## config.mk

```make
export PLATFORM = ihp-sg13g2
export DESIGN_NAME = reg_move_unit
export DESIGN_NICKNAME = d
export VERILOG_FILES = /design/src/rtl/reg_move_unit.sv
export SDC_FILE = /design/constraint.sdc
export NUM_CORES = 1
export LEC_CHECK = 0
export BUFFER_PORTS_ARGS = -buffer_cell sg13g2_buf_2
export CELL_PAD_IN_SITES_DETAIL_PLACEMENT = 1
export CELL_PAD_IN_SITES_GLOBAL_PLACEMENT = 1
export CORE_MARGIN = 20
export CORE_UTILIZATION = 46
export CTS_CLUSTER_DIAMETER = 100
export DETAILED_ROUTE_END_ITERATION = 16
export PLACE_DENSITY = 0.78
export SYNTH_ARGS = -nofsm -noshare
export SYNTH_HDL_FRONTEND = slang
export SYNTH_SLANG_ARGS = --single-unit
export TNS_END_PERCENT = 100
```

## constraint.sdc

```tcl
create_clock -name clk -period 1.9 [get_ports clk]
set_input_delay 0.095 -clock clk [delete_from_list [all_inputs] [get_ports clk]]
set_output_delay 0.095 -clock clk [all_outputs]
set_load 0.05 [all_outputs]
```

## src/rtl/reg_move_unit.sv

```systemverilog
// reg_move_unit: register-file instruction executor (NOP/MOV/MOVI/ADD/SUB/SWAP/CLR) with a valid/ready handshake.
// Optional zero/carry flags are built when REG_MOVE_FLAGS_EN is defined; otherwise flag_z/flag_c are tied to 0.
module reg_move_unit #(
  parameter int DATA_W = 8,
  parameter int REG_AW = 3
) (
  input  logic              clk,
  input  logic              rst,
  input  logic              instr_valid,
  output logic              instr_ready,
  input  logic [2:0]        instr_op,
  input  logic [REG_AW-1:0] reg_src,
  input  logic [REG_AW-1:0] reg_dst,
  input  logic [DATA_W-1:0] imm,
  output logic              done,
  output logic              err,
  input  logic [REG_AW-1:0] dbg_addr,
  output logic [DATA_W-1:0] dbg_data,
  output logic              flag_z,
  output logic              flag_c
);

  localparam int NREGS = 2**REG_AW;

  typedef enum logic [1:0] {
    S_IDLE  = 2'd0,
    S_EXEC  = 2'd1,
    S_SWAP2 = 2'd2
  } state_t;

  typedef enum logic [2:0] {
    OP_NOP  = 3'b000,
    OP_MOV  = 3'b001,
    OP_MOVI = 3'b010,
    OP_ADD  = 3'b011,
    OP_SUB  = 3'b100,
    OP_SWAP = 3'b101,
    OP_CLR  = 3'b110,
    OP_ILL  = 3'b111
  } op_t;

  state_t              r_state;
  state_t              w_state_nxt;

  logic [DATA_W-1:0]   r_regs [NREGS];
  op_t                 r_op;
  logic [REG_AW-1:0]   r_src;
  logic [REG_AW-1:0]   r_dst;
  logic [DATA_W-1:0]   r_imm;
  logic [DATA_W-1:0]   r_old_dst;
  logic                r_done;
  logic                r_err;

  logic                w_accept;
  logic                w_wr_en;
  logic [REG_AW-1:0]   w_wr_addr;
  logic [DATA_W-1:0]   w_wr_data;
  logic                w_finish;
  logic                w_illegal;
  logic [DATA_W-1:0]   w_src_val;
  logic [DATA_W-1:0]   w_add;
  logic [DATA_W-1:0]   w_sub;

  assign w_accept  = instr_valid & instr_ready;
  assign w_src_val = r_regs[r_src];
  assign w_sub     = r_old_dst - w_src_val;

`ifdef REG_MOVE_FLAGS_EN
  logic [DATA_W:0] w_add_ext;
  assign w_add_ext = {1'b0, r_old_dst} + {1'b0, w_src_val};
  assign w_add     = w_add_ext[DATA_W-1:0];
`else
  assign w_add     = r_old_dst + w_src_val;
`endif

  // State register
  always_ff @(posedge clk or posedge rst) begin
    if (rst) begin
      r_state <= S_IDLE;
    end else begin
      r_state <= w_state_nxt;
    end
  end

  // Next-state logic
  always_comb begin
    w_state_nxt = r_state;
    unique case (r_state)
      S_IDLE:  if (w_accept) w_state_nxt = S_EXEC;
      S_EXEC:  w_state_nxt = (r_op == OP_SWAP) ? S_SWAP2 : S_IDLE;
      S_SWAP2: w_state_nxt = S_IDLE;
      default: w_state_nxt = S_IDLE;
    endcase
  end

  // Output / write-port decode
  always_comb begin
    instr_ready = 1'b0;
    w_wr_en     = 1'b0;
    w_wr_addr   = r_dst;
    w_wr_data   = '0;
    w_finish    = 1'b0;
    w_illegal   = 1'b0;
    unique case (r_state)
      S_IDLE: instr_ready = ~rst;
      S_EXEC: begin
        w_finish = (r_op != OP_SWAP);
        unique case (r_op)
          OP_MOV:  begin w_wr_en = 1'b1; w_wr_data = w_src_val; end
          OP_MOVI: begin w_wr_en = 1'b1; w_wr_data = r_imm;     end
          OP_ADD:  begin w_wr_en = 1'b1; w_wr_data = w_add;     end
          OP_SUB:  begin w_wr_en = 1'b1; w_wr_data = w_sub;     end
          OP_SWAP: begin w_wr_en = 1'b1; w_wr_data = w_src_val; end
          OP_CLR:  begin w_wr_en = 1'b1; w_wr_data = '0;        end
          OP_ILL:  w_illegal = 1'b1;
          default: ;
        endcase
      end
      // Second half of SWAP: old destination value (latched at accept) goes to src
      S_SWAP2: begin
        w_wr_en   = 1'b1;
        w_wr_addr = r_src;
        w_wr_data = r_old_dst;
        w_finish  = 1'b1;
      end
      default: ;
    endcase
  end

  // Operand latch at accept
  always_ff @(posedge clk or posedge rst) begin
    if (rst) begin
      r_op      <= OP_NOP;
      r_src     <= '0;
      r_dst     <= '0;
      r_imm     <= '0;
      r_old_dst <= '0;
    end else if (w_accept) begin
      r_op      <= op_t'(instr_op);
      r_src     <= reg_src;
      r_dst     <= reg_dst;
      r_imm     <= imm;
      r_old_dst <= r_regs[reg_dst];
    end
  end

  // Register file
  always_ff @(posedge clk or posedge rst) begin
    if (rst) begin
      for (int unsigned i = 0; i < NREGS; i++) begin
        r_regs[i] <= '0;
      end
    end else if (w_wr_en) begin
      r_regs[w_wr_addr] <= w_wr_data;
    end
  end

  // Retire pulses
  always_ff @(posedge clk or posedge rst) begin
    if (rst) begin
      r_done <= 1'b0;
      r_err  <= 1'b0;
    end else begin
      r_done <= w_finish;
      r_err  <= w_illegal;
    end
  end

  assign done     = r_done;
  assign err      = r_err;
  assign dbg_data = r_regs[dbg_addr];

`ifdef REG_MOVE_FLAGS_EN
  logic r_flag_z;
  logic r_flag_c;

  always_ff @(posedge clk or posedge rst) begin
    if (rst) begin
      r_flag_z <= 1'b0;
      r_flag_c <= 1'b0;
    end else if (r_state == S_EXEC) begin
      unique case (r_op)
        OP_MOVI: begin r_flag_z <= (r_imm == '0); r_flag_c <= 1'b0;                   end
        OP_ADD:  begin r_flag_z <= (w_add == '0); r_flag_c <= w_add_ext[DATA_W];      end
        OP_SUB:  begin r_flag_z <= (w_sub == '0); r_flag_c <= (r_old_dst < w_src_val); end
        default: ;
      endcase
    end
  end

  assign flag_z = r_flag_z;
  assign flag_c = r_flag_c;
`else
  assign flag_z = 1'b0;
  assign flag_c = 1'b0;
`endif

endmodule

```

After elaboration in Yosys (flattened, before gate mapping) --
Index checks and enable logic that the tools add are counted.
Storage, ports and cells: register bits after elaboration 93, word-level logic and storage cells 68, output and inout port bits 13, input port bits 23
Operators by class: order comparisons 5, eq/ne operators 11, add/sub/neg operators 2, reductions and logical operators 4, muxes and demuxes 24, bitwise operators 6
Operator list (number):
- binary-select mux 8 bit (select 3 bit) | 3
- bitwise mux 64 bit | 1
- 2-to-1 mux 8 bit | 7
- case mux 8 bit (4 select lines) | 1
- demux 8 bit (select 3 bit) | 1
- greater-or-equal comparator 4 bit (second input constant) | 4
- NOT 3 -> 4 bit | 4
- case mux 8 bit (2 select lines) | 1
- == test 3 bit (second input constant) | 4
- adder 8 bit | 1
- subtractor 8 bit | 1
- == test 3 x 2 -> 1 bit (second input constant) | 2
- OR reduction 6 bit | 1
- less-than comparator 4 x 1 -> 1 bit (second input constant) | 1
- 2-to-1 mux 1 bit | 4
- 2-to-1 mux 2 bit | 2
- case mux 1 bit (2 select lines) | 2
- case mux 2 bit (2 select lines) | 1
- == test 3 x 1 -> 1 bit (second input constant) | 1
- 2-to-1 mux 3 bit | 1
- != test 3 bit (second input constant) | 1
- == test 2 x 1 -> 1 bit (second input constant) | 1
- == test 2 bit (second input constant) | 1
- zero test 2 bit | 1
- 5 further kinds | 5

Logic depth before layout (Yosys ltp) --
Gate-level depths: netlist of the first run.
word-level depth 8, gate-level depth with buffers 15, gate-level depth less buffers 10

Least setup slack after synthesis of the first run --
No wires, ideal clock.
path type flip-flop to flip-flop, start register r_src[1], end register r_regs[14] in the netlist's numbering, cell stages (with the launch flop) 14, data required time 1.761 ns, buffers on the path 3, slack -0.144 ns, clock period less this slack 2.044 ns, library setup time 0.139 ns, data arrival time 1.906 ns, path through dfrbpq_1 > buf_16 > mux4_1 > mux2_2 > buf_8 > nor4_2 > a21oi_1 > or3_1 > a21oi_1 > nand4_1 > a22oi_1 > mux2_1 > buf_8 > a221oi_1
On the way: cells in the longest elaborated chain, start to end 8, elaborated cells between the ends (all ways) 16, those cells by class 2 x add/sub; 2 x order compare; 9 x mux; 2 x bitwise; 1 x reduce/logical
RTL lines:
- from (decl) | RTL line 47 | logic [REG_AW-1:0] r_src;
- from (signal assigned) | RTL line 140 | r_src <= reg_src;
- NOT 3 -> 4 bit (implied by the code) | RTL line 65 | assign w_src_val = r_regs[r_src];
- binary-select mux 8 bit (select 3 bit) | RTL line 65
- 2-to-1 mux 8 bit (implied by the code) (2 in a row) | RTL line 65
- adder 8 bit / subtractor 8 bit (equally long branches) | RTL line 73, 66
- case mux 8 bit (4 select lines) | RTL line 108 | unique case (r_op)
- case mux 8 bit (2 select lines) | RTL line 104 | unique case (r_state)
- bitwise mux 64 bit * | RTL line 154 | r_regs[w_wr_addr] <= w_wr_data;
- to (signal, indexed assignment) | RTL line 154
- to (decl) | RTL line 45 | logic [DATA_W-1:0] r_regs [NREGS];
Mark *: on every way between the ends. The rest lies on a longest branch, timed or not. The select of a mux whose other input is x is not followed. A chain may end at the register's enable or synchronous reset.

Worst setup path after layout of the first run --
start register r_src[1], end register r_regs[62] in the netlist's numbering
The elaborated chain is that of the path after synthesis.

==> results of run 1 <==
cell families after synthesis:
family | Yosys count | synth area share
simple gates | 196 | 0.149
flops | 93 | 0.397
xor+xnor | 16 | 0.0203
mux | 111 | 0.260
other cells | 1 | 0.000633
buf+inv | 83 | 0.0641
compound gates | 119 | 0.109
worst max-delay path: stages (launching register included):
cell and delay, ns:
dfrbpq_2 0.22, buf_8 0.11, mux4_1 0.24, mux2_2 0.22
nand2b_1 0.11, o21ai_1 0.09, a221oi_1 0.21, nand3b_1 0.14
buf_1 0.11, nand4_1 0.17, a22oi_1 0.14, mux2_2 0.27
a221oi_1 0.18
routing by layer:
layer,share of wire,GRT usage,up-vias,wire [um]
Metal1,-,-,2730,-
Metal2,0.51,0.263,2892,15800
Metal3,0.41,0.151,296,12700
Metal4,0.070,0.00660,5,2160
Metal5,0.0012,0,-,36
per-stage QoR:
stage               TNS (ns)  utilization  power (W)
floorplan              -2.15            -    0.00593
global placement       -8.44        0.508    0.00671
detailed placement    -12.61        0.508    0.00687
CTS                    -7.96        0.560    0.00904
global route          -20.43        0.565    0.00969
finish                -15.89        0.565    0.00934
how the worst max path moves through the flow:
| stage | cells past startpoint | slack (ns) | end | from |
|---|---|---|---|---|
| 2_1_floorplan | 13 | -0.10 | r_regs[14]$_DFFE_PP0P_ | r_src[1]$_DFFE_PP0P_ |
| 3_3_place_gp | 13 | -0.25 | r_regs[46]$_DFFE_PP0P_ | r_src[1]$_DFFE_PP0P_ |
| 3_5_place_dp | 13 | -0.33 | r_regs[62]$_DFFE_PP0P_ | r_src[1]$_DFFE_PP0P_ |
| 4_1_cts | 13 | -0.23 | r_regs[62]$_DFFE_PP0P_ | r_src[1]$_DFFE_PP0P_ |
| 5_1_grt | 12 | -0.51 | r_regs[22]$_DFFE_PP0P_ | r_src[1]$_DFFE_PP0P_ |
| 6_report | 12 | -0.47 | r_regs[62]$_DFFE_PP0P_ | r_src[1]$_DFFE_PP0P_ |
power breakdown:
part	total, W	internal (W)	switching [W]
registers	0.00368	0.00337	0.000316
logic	0.00377	0.00181	0.00196
clock network	0.00189	0.00127	0.000623
total	0.00934	0.00644	0.00290
cell usage after synthesis, types with 12 or more instances:
cell type and n:
inv_1 16, dfrbpq_1 93, nand2_1 41, mux2_1 59, nor2_1 53, nor2b_1 12
buf_1 50, and2_1 15, mux4_1 48, nor3_1 21, o21ai_1 35, xnor2_1 13
a221oi_1 21, a21oi_1 42, nand2b_1 12
flip-flops by register name, summed over array words and instances (netlist names):
name and cells:
r_regs 64, r_imm 8, r_old_dst 8, r_dst 3, r_op 3, r_src 3
r_state 2, done 1, err 1
cell type report:
type	count	area (um^2)	area share
tie	2	14.5	0.00105
inverter	16	90.7	0.00658
clock inverter	3	16.3	0.00118
clock buffer	17	749	0.0543
sequential	93	4560	0.330
multi-input combinational	442	6310	0.457
timing repair buffer	222	2060	0.150
repair_timing:
action	CTS	global route
endpoints found under the setup margin	56	56
hold buffers	14	0
gates resized for setup	35	10
setup buffers	12	9
pin swaps	27	21
endpoints found under the hold margin	14	0
==> flow_metrics.py, run 1 <==
metrics = {
    "outcome": {
        "status": "finished, violations left",
        "violations": "fanout limit, setup timing",
    },
    "setup_path": {
        "critPathKind": "register to register",
        "crit_arrival_ns": 2.52,
        "cp-start-kind": "register",
        "reg2reg_slack_ns": -0.47,
        "r2r_start": "r_src[1]$_DFFE_PP0P_",
        "r2r_cells": 12,
        "cp_max_fo": 8,
        "r2r_end": "r_regs[62]$_DFFE_PP0P_",
        "cp-end-kind": "register",
        "crit_required_ns": 2.04,
    },
    "global_routing": {
        "track_usage": 0.102,
        "overflow": 0,
        "grt_pass1_wl_um": 44400,
        "grt_pass1_vias": 5912,
        "grt_max_degree": 17,
        "grt_antenna_before_repair": 0,
    },
    "yosys": {
        "synthesis.instances": 619,
        "ys_seq_elements": 93,
        "ys_types": 36,
        "ys.warnings.count": 1,
        "ys.flop_type": "dfrbpq_1",
        "yosysSeqAreaShare": 0.397,
        "ys_top_cells_by_area": "dfrbpq_1 (40%), mux4_1 (16%), mux2_1 (9.3%)",
        "synth_top_area_frac": 0.397,
        "netlist_area_um2": 11500,
        "avgSynthCellArea_um2": 18.5,
        "synth_top_cell_by_area": "dfrbpq_1",
    },
    "layout": {
        "num_antenna_cells": 0,
        "final_common_cell": "buf_1",
        "fill_cells": 1535,
        "layout_common_cells": "buf_1 (140), dfrbpq_1 (92), mux2_1 (55)",
        "nNetsFinal": 817,
        "stdcell_count": 795,
        "area_growth_pct": 20.3,
        "drive_above_1_share": 0.157,
        "final_cell_area_um2": 13800,
    },
    "die": {
        "die_w_um": 198,
        "nWellTaps": 0,
        "die_h_um": 198,
        "rows": 41,
        "io_pins": 36,
        "start_util": 0.470,
        "core_area_um2": 24400,
        "die_area_um2": 39200,
    },
    "drt": {
        "wl_per_cell_um": 38.7,
        "avgViaCountPerCell": 7.45,
        "final_antenna_net_count": 0,
        "vias": 5923,
        "dr.pass1.iters": 5,
        "routed_wl_um": 30700,
        "drt_iter0_markers": 542,
        "drc": 0,
    },
    "min_path": {
        "hp-class": "primary input to asynchronous set/reset pin",
    },
    "timing": {
        "setup_viol": 56,
        "setup_ws_ns": -0.475,
        "drv_fanout": 1,
        "fin_crit_ns": 2.37,
        "final_max_slew_viol_count": 0,
        "slew_headroom": 0.809,
        "finalCritPeriodShare": 1.25,
        "worst_pin_slew_ns": 0.480,
        "rsz0062_at_grt": "yes",
        "skew_ns": 0.00733,
        "hold_viol": 0,
        "fmax_ghz": 0.421,
        "hold-worst-slack_ns": 0.0770,
    },
    "place": {
        "port_buffers": 33,
        "place_inst": 740,
        "dpl.hpwl_um": 21700,
        "gp_congestion": 0.499,
        "pre_cts_ws_ns": -0.328,
        "dpl-instance-area_um2": 12400,
    },
    "cts": {
        "cts_tree": "done",
        "path_clk_slew_ns": 0.03,
        "clk_path_buf_depth": 2,
        "cts.sinks": 93,
        "tritoncts.num_buffers": 17,
        "htreeDepth": 4,
        "root_buffer": "buf_8",
        "clkLatencyLatePin_ns": 0.30,
    },
    "pwr": {
        "vdd_drop_max_v": 0.0114,
        "p_leak_nw": 680,
        "cellPowerDensity_nw_per_um2": 677,
    },
    "job": {
        "maxCapViolations": 0,
    },
}
(Power assumes the default switching activity.)
==> run 2: changes to the inputs <==
--- a/config.mk
+++ b/config.mk
@@ -16,4 +16,4 @@
 export SYNTH_ARGS = -nofsm -noshare
 export SYNTH_HDL_FRONTEND = slang
 export SYNTH_SLANG_ARGS = --single-unit
-export TNS_END_PERCENT = 100
+export TNS_END_PERCENT = 50
==> flow_metrics.py, run 2 (synthesis results as in run 1) <==
metrics = {
    "timing": {
        "skew_ns": 0.0129,
        "hold_viol": 0,
        "fmax_ghz": 0.444,
        "drv_fanout": 1,
        "worst_pin_slew_ns": 0.468,
        "setup_viol": 49,
        "fin_crit_ns": 2.25,
        "slew_headroom": 0.813,
        "final_max_slew_viol_count": 0,
        "setup_ws_ns": -0.351,
        "rsz0062_at_grt": "yes",
        "finalCritPeriodShare": 1.18,
    },
    "layout": {
        "largest_reg_flops": 64,
        "fill_cells": 1533,
        "nNetsFinal": 812,
        "num_antenna_cells": 0,
        "layout_common_cells": "buf_1 (133), dfrbpq_1 (92), buf_2 (55)",
        "final_common_cell": "buf_1",
        "drive_above_1_share": 0.157,
        "top_register": "r_regs",
        "top_regs": "r_regs x64, r_imm x8, r_old_dst x8",
        "area_growth_pct": 19.8,
    },
    "global_routing": {
        "grt_antenna_before_repair": 0,
        "grt_pass1_vias": 5889,
        "grt_pass1_wl_um": 44100,
        "track_usage": 0.101,
        "overflow": 0,
        "grt_max_degree": 17,
    },
    "setup_path": {
        "path_cells": "buf_8, mux4_1, mux2_2, nor4_2, buf_2, a21oi_2, or3_1, a21oi_2, nand4_1, a22oi_1, mux2_2, a221oi_1",
        "critPathKind": "register to register",
        "cp-end-kind": "register",
        "crit_required_ns": 2.05,
        "crit_arrival_ns": 2.40,
        "r2r_end": "r_regs[62]$_DFFE_PP0P_",
        "r2r_start": "r_src[1]$_DFFE_PP0P_",
        "cp_max_fo": 8,
        "r2r_cells": 12,
        "cpMaxStageDelayCell": "mux2_2",
        "cpPeakStageDelay_ns": 0.27,
        "cp_num_buf_inv": 2,
        "reg2reg_slack_ns": -0.35,
        "cp-start-kind": "register",
        "cpLargestDelayFamily": "multiplexers",
    },
    "drt": {
        "routed_wl_um": 29900,
        "vias": 5837,
        "avgViaCountPerCell": 7.39,
        "dr.pass1.iters": 4,
        "final_antenna_net_count": 0,
        "wl_per_cell_um": 37.8,
        "drc": 0,
        "drt_iter0_markers": 446,
    },
    "pwr": {
        "cellPowerDensity_nw_per_um2": 672,
        "clock_power_share": 0.206,
        "vdd_drop_max_v": 0.0105,
        "p_int_w": 0.00641,
        "seq_power_share": 0.399,
        "p_comb_frac": 0.395,
        "p_leak_nw": 684,
        "p_sw_w": 0.00281,
        "fin_total_pwr_w": 0.00923,
        "switching_share": 0.305,
    },
    "cts": {
        "clkLatencyLatePin_ns": 0.31,
        "htreeDepth": 4,
        "path_clk_slew_ns": 0.03,
        "cts.sinks": 93,
        "tritoncts.num_buffers": 17,
        "root_buffer": "buf_8",
        "cts_tree": "done",
        "clk_path_buf_depth": 2,
    },
    "die": {
        "die_h_um": 198,
        "rows": 41,
        "die_w_um": 198,
        "io_pins": 36,
        "core_area_um2": 24400,
        "die_area_um2": 39200,
        "start_util": 0.470,
        "nWellTaps": 0,
    },
    "outcome": {
        "violations": "fanout limit, setup timing",
        "status": "finished, violations left",
    },
    "place": {
        "dpl.hpwl_um": 21700,
        "pre_cts_ws_ns": -0.328,
        "port_buffers": 33,
        "gp_congestion": 0.499,
    },
    "job": {
        "maxCapViolations": 0,
    },
    "min_path": {
        "hp-class": "primary input to asynchronous set/reset pin",
    },
}
-- run 2: cell types whose count changed in the layout (fill, tap and decap cells not counted), sizes merged --
cell  delta
buf      -5
-- run 2: layout make-up --
class / count / area [um^2] / share of cell area
clock buffers: 17 / 749 / 0.0546
clock inverters: 3 / 16.3 / 0.00119
repair buffers: 217 / 2010 / 0.146
inverters: 16 / 90.7 / 0.00661
flip-flops and latches: 93 / 4560 / 0.332
tie cells: 2 / 14.5 / 0.00106
multi-input cells: 442 / 6290 / 0.458
-- run 2: per-stage QoR --
| step | util | setup TNS, ns | hold WS [ns] | cell area (um^2) | cells |
|---|---|---|---|---|---|
| 3_3_place_gp | 0.508 | -8.44 | 0.291 | 12400 | 740 |
| 3_5_place_dp | 0.508 | -12.61 | 0.291 | 12400 | 740 |
| 6_report | 0.563 | -12.52 | 0.0747 | 13700 | 790 |
| 2_1_floorplan | - | -2.15 | 0.226 | 11500 | 620 |
| 4_1_cts | 0.559 | -7.73 | 0.0557 | 13600 | 786 |
| 5_1_grt | 0.563 | -18.28 | 0.0747 | 13700 | 790 |
-- run 2: worst max path at each step --
stage / from / endpoint / depth (start not counted)
detailed placement: r_src[1]$_DFFE_PP0P_ / r_regs[62]$_DFFE_PP0P_ / 13
global route: r_src[1]$_DFFE_PP0P_ / r_regs[39]$_DFFE_PP0P_ / 14
CTS: r_src[2]$_DFFE_PP0P_ / r_regs[62]$_DFFE_PP0P_ / 12
floorplan: r_src[1]$_DFFE_PP0P_ / r_regs[14]$_DFFE_PP0P_ / 13
finish: r_src[1]$_DFFE_PP0P_ / r_regs[62]$_DFFE_PP0P_ / 12
global placement: r_src[1]$_DFFE_PP0P_ / r_regs[46]$_DFFE_PP0P_ / 13
-- run 2: what timing repair did --
action | CTS | global route
gates resized for setup | 28 | 15
setup endpoints to repair | 56 | 56
endpoints found under the hold margin | 14 | 0
setup buffers | 12 | 4
pin swaps | 23 | 25
hold buffers | 14 | 0
-- run 2: per-layer routing --
| layer | vias to the layer above | wire length [um] | track usage | part of all wire |
|---|---|---|---|---|
| Metal5 | - | 0 | 0 | 0 |
| Metal2 | 2875 | 15600 | 0.260 | 0.52 |
| Metal4 | 0 | 1710 | 0.00637 | 0.057 |
| Metal3 | 249 | 12500 | 0.150 | 0.42 |
| Metal1 | 2713 | - | - | - |
-- run 2: power groups by stage --
stage | clock network (W) | registers [W] | logic [W]
2_1_floorplan | 0 | 0.00360 | 0.00234
3_3_place_gp | 0 | 0.00366 | 0.00306
3_5_place_dp | 0 | 0.00368 | 0.00319
4_1_cts | 0.00191 | 0.00366 | 0.00344
5_1_grt | 0.00198 | 0.00372 | 0.00388
6_report | 0.00190 | 0.00368 | 0.00364
==> run 3: changes to the inputs <==
--- a/config.mk
+++ b/config.mk
@@ -8,9 +8,10 @@
 export BUFFER_PORTS_ARGS = -buffer_cell sg13g2_buf_2
 export CELL_PAD_IN_SITES_DETAIL_PLACEMENT = 1
 export CELL_PAD_IN_SITES_GLOBAL_PLACEMENT = 1
-export CORE_MARGIN = 20
+export CORE_MARGIN = 30
 export CORE_UTILIZATION = 46
 export CTS_CLUSTER_DIAMETER = 100
+export CTS_CLUSTER_SIZE = 4
 export DETAILED_ROUTE_END_ITERATION = 16
 export PLACE_DENSITY = 0.78
 export SYNTH_ARGS = -nofsm -noshare
==> flow_metrics.py, run 3 (synthesis results as in run 1) <==
metrics = {
    "global_routing": {
        "grt_pass1_wl_um": 44000,
        "grt_max_degree": 17,
        "overflow": 0,
        "grt_antenna_before_repair": 0,
        "track_usage": 0.0805,
        "grt_pass1_vias": 5935,
    },
    "layout": {
        "ff_latch_area_um2": 4560,
        "drive_above_1_share": 0.142,
        "layout_common_cells": "buf_1 (134), dfrbpq_1 (91), mux2_1 (57)",
        "fill_cells": 1566,
        "top_register": "r_regs",
        "top_regs": "r_regs x64, r_imm x8, r_old_dst x8",
        "final_cell_area_um2": 13600,
        "nNetsFinal": 806,
        "largest_reg_flops": 64,
        "multi_input_area_um2": 6250,
        "num_antenna_cells": 0,
        "final_common_cell": "buf_1",
        "area_growth_pct": 18.9,
    },
    "min_path": {
        "whs_endpoint": "r_src[2]$_DFFE_PP0P_",
        "hp-class": "primary input to register",
        "min-delay-start": "reg_src[2]",
        "whs_path_depth": 2,
    },
    "timing": {
        "setup-tns-final_ns": -11.37,
        "fmax_ghz": 0.446,
        "worst_pin_slew_ns": 0.486,
        "finalCritPeriodShare": 1.18,
        "fin_crit_ns": 2.24,
        "drv_fanout": 1,
        "setup_ws_ns": -0.343,
        "skew_ns": 0.00664,
        "hold-worst-slack_ns": 0.0360,
        "hold_viol": 0,
        "rsz0062_at_grt": "yes",
        "final_max_slew_viol_count": 0,
        "setup_viol": 48,
        "slew_headroom": 0.806,
    },
    "setup_path": {
        "reg2reg_slack_ns": -0.34,
        "r2r_start": "r_src[1]$_DFFE_PP0P_",
        "cpMaxStageDelayCell": "mux4_1",
        "r2r_end": "r_regs[5]$_DFFE_PP0P_",
        "path_cells": "buf_16, mux4_1, mux2_1, buf_2, nor4_2, buf_1, nor2_2, xnor2_1, nor2_2, buf_1, or2_1, a221oi_1, buf_4, a21oi_2",
        "cpPeakStageDelay_ns": 0.22,
        "critPathKind": "register to register",
        "crit_required_ns": 2.07,
        "crit_arrival_ns": 2.41,
        "cp_max_fo": 8,
        "cp-end-kind": "register",
        "r2r_cells": 14,
        "cp-start-kind": "register",
    },
    "drt": {
        "wl_per_cell_um": 37.1,
        "wl_metal3_um": 11700,
        "dr.pass1.iters": 4,
        "wl_metal2_um": 15800,
        "routed_wl_um": 29100,
        "drc": 0,
        "vias": 5706,
        "metal4_length_um": 1570,
        "avgViaCountPerCell": 7.28,
        "final_antenna_net_count": 0,
        "drt_iter0_markers": 410,
    },
    "cts": {
        "path_clk_slew_ns": 0.03,
        "cts_tree": "done",
        "tritoncts.num_buffers": 17,
        "root_buffer": "buf_8",
        "htreeDepth": 4,
        "clk_path_buf_depth": 2,
        "clkLatencyLatePin_ns": 0.30,
        "cts.sinks": 93,
    },
    "die": {
        "start_util": 0.470,
        "core_area_um2": 24400,
        "rows": 41,
        "die_h_um": 218,
        "nWellTaps": 0,
        "io_pins": 36,
        "die_w_um": 218,
        "die_area_um2": 47500,
    },
    "pwr": {
        "clock_power_share": 0.208,
        "vdd_drop_max_v": 0.00860,
        "p_leak_nw": 687,
        "cellPowerDensity_nw_per_um2": 665,
        "p_sw_w": 0.00271,
        "p_int_w": 0.00636,
        "switching_share": 0.299,
        "p_comb_frac": 0.386,
        "fin_total_pwr_w": 0.00907,
        "seq_power_share": 0.406,
    },
    "outcome": {
        "violations": "fanout limit, setup timing",
        "status": "finished, violations left",
    },
    "place": {
        "dpl.hpwl_um": 22200,
        "pre_cts_ws_ns": -0.327,
        "dpl-instance-area_um2": 12400,
        "gp_congestion": 0.505,
        "port_buffers": 33,
    },
    "job": {
        "maxCapViolations": 0,
    },
}
==> run 3: repair_timing <==
action | in CTS | in global routing
endpoints found under the setup margin | 48 | 59
resized for setup | 19 | 12
pin swaps | 26 | 17
hold endpoints to repair | 13 | 0
hold buffers | 13 | 0
setup buffers | 8 | 4
==> run 3: power by group through the flow <==
stage          logic [W]  clock network (W)  registers, W
2_1_floorplan    0.00234                  0       0.00360
3_3_place_gp     0.00304                  0       0.00366
3_5_place_dp     0.00318                  0       0.00369
4_1_cts          0.00333            0.00191       0.00367
5_1_grt          0.00376            0.00199       0.00372
6_report         0.00350            0.00189       0.00368
==> run 3: worst max-delay path by stage <==
stage / startpoint / end / slack (ns) / cells past startpoint
2_1_floorplan: r_src[1]$_DFFE_PP0P_ / r_regs[14]$_DFFE_PP0P_ / -0.10 / 13
3_3_place_gp: r_src[1]$_DFFE_PP0P_ / r_regs[5]$_DFFE_PP0P_ / -0.23 / 13
3_5_place_dp: r_src[1]$_DFFE_PP0P_ / r_regs[62]$_DFFE_PP0P_ / -0.33 / 12
4_1_cts: r_src[1]$_DFFE_PP0P_ / r_regs[37]$_DFFE_PP0P_ / -0.27 / 12
5_1_grt: r_src[1]$_DFFE_PP0P_ / r_regs[5]$_DFFE_PP0P_ / -0.50 / 13
6_report: r_src[1]$_DFFE_PP0P_ / r_regs[5]$_DFFE_PP0P_ / -0.34 / 14
==> run 3: layout make-up <==
| class | instances | area share |
|---|---|---|
| sequential | 93 | 0.334 |
| multi-input combinational | 442 | 0.459 |
| clock inverter | 3 | 0.00120 |
| inverter | 16 | 0.00652 |
| tie | 2 | 0.00106 |
| clock buffer | 17 | 0.0550 |
| timing repair buffer | 211 | 0.143 |
==> run 3: metal layers <==
metal	up-vias	track usage	part of all wire
Metal1	2700	-	-
Metal5	-	0	0
Metal2	2804	0.215	0.54
Metal3	202	0.116	0.40
Metal4	0	0.00228	0.054
==> run 3: critical path: cells and delay by family, from the launching register on <==
family	cells	cell delay, ns
AND/OR/NAND/NOR	4	0.46
buffers and inverters	5	0.58
flip-flops	1	0.21
multiplexers	2	0.35
AO/OA/AOI/OAI	2	0.29
XOR/XNOR	1	0.22
==> run 3: metrics by stage <==
step / instances / util
4_1_cts: 781 / 0.554
2_1_floorplan: 620 / -
3_3_place_gp: 740 / 0.508
3_5_place_dp: 740 / 0.508
6_report: 784 / 0.559
5_1_grt: 784 / 0.559
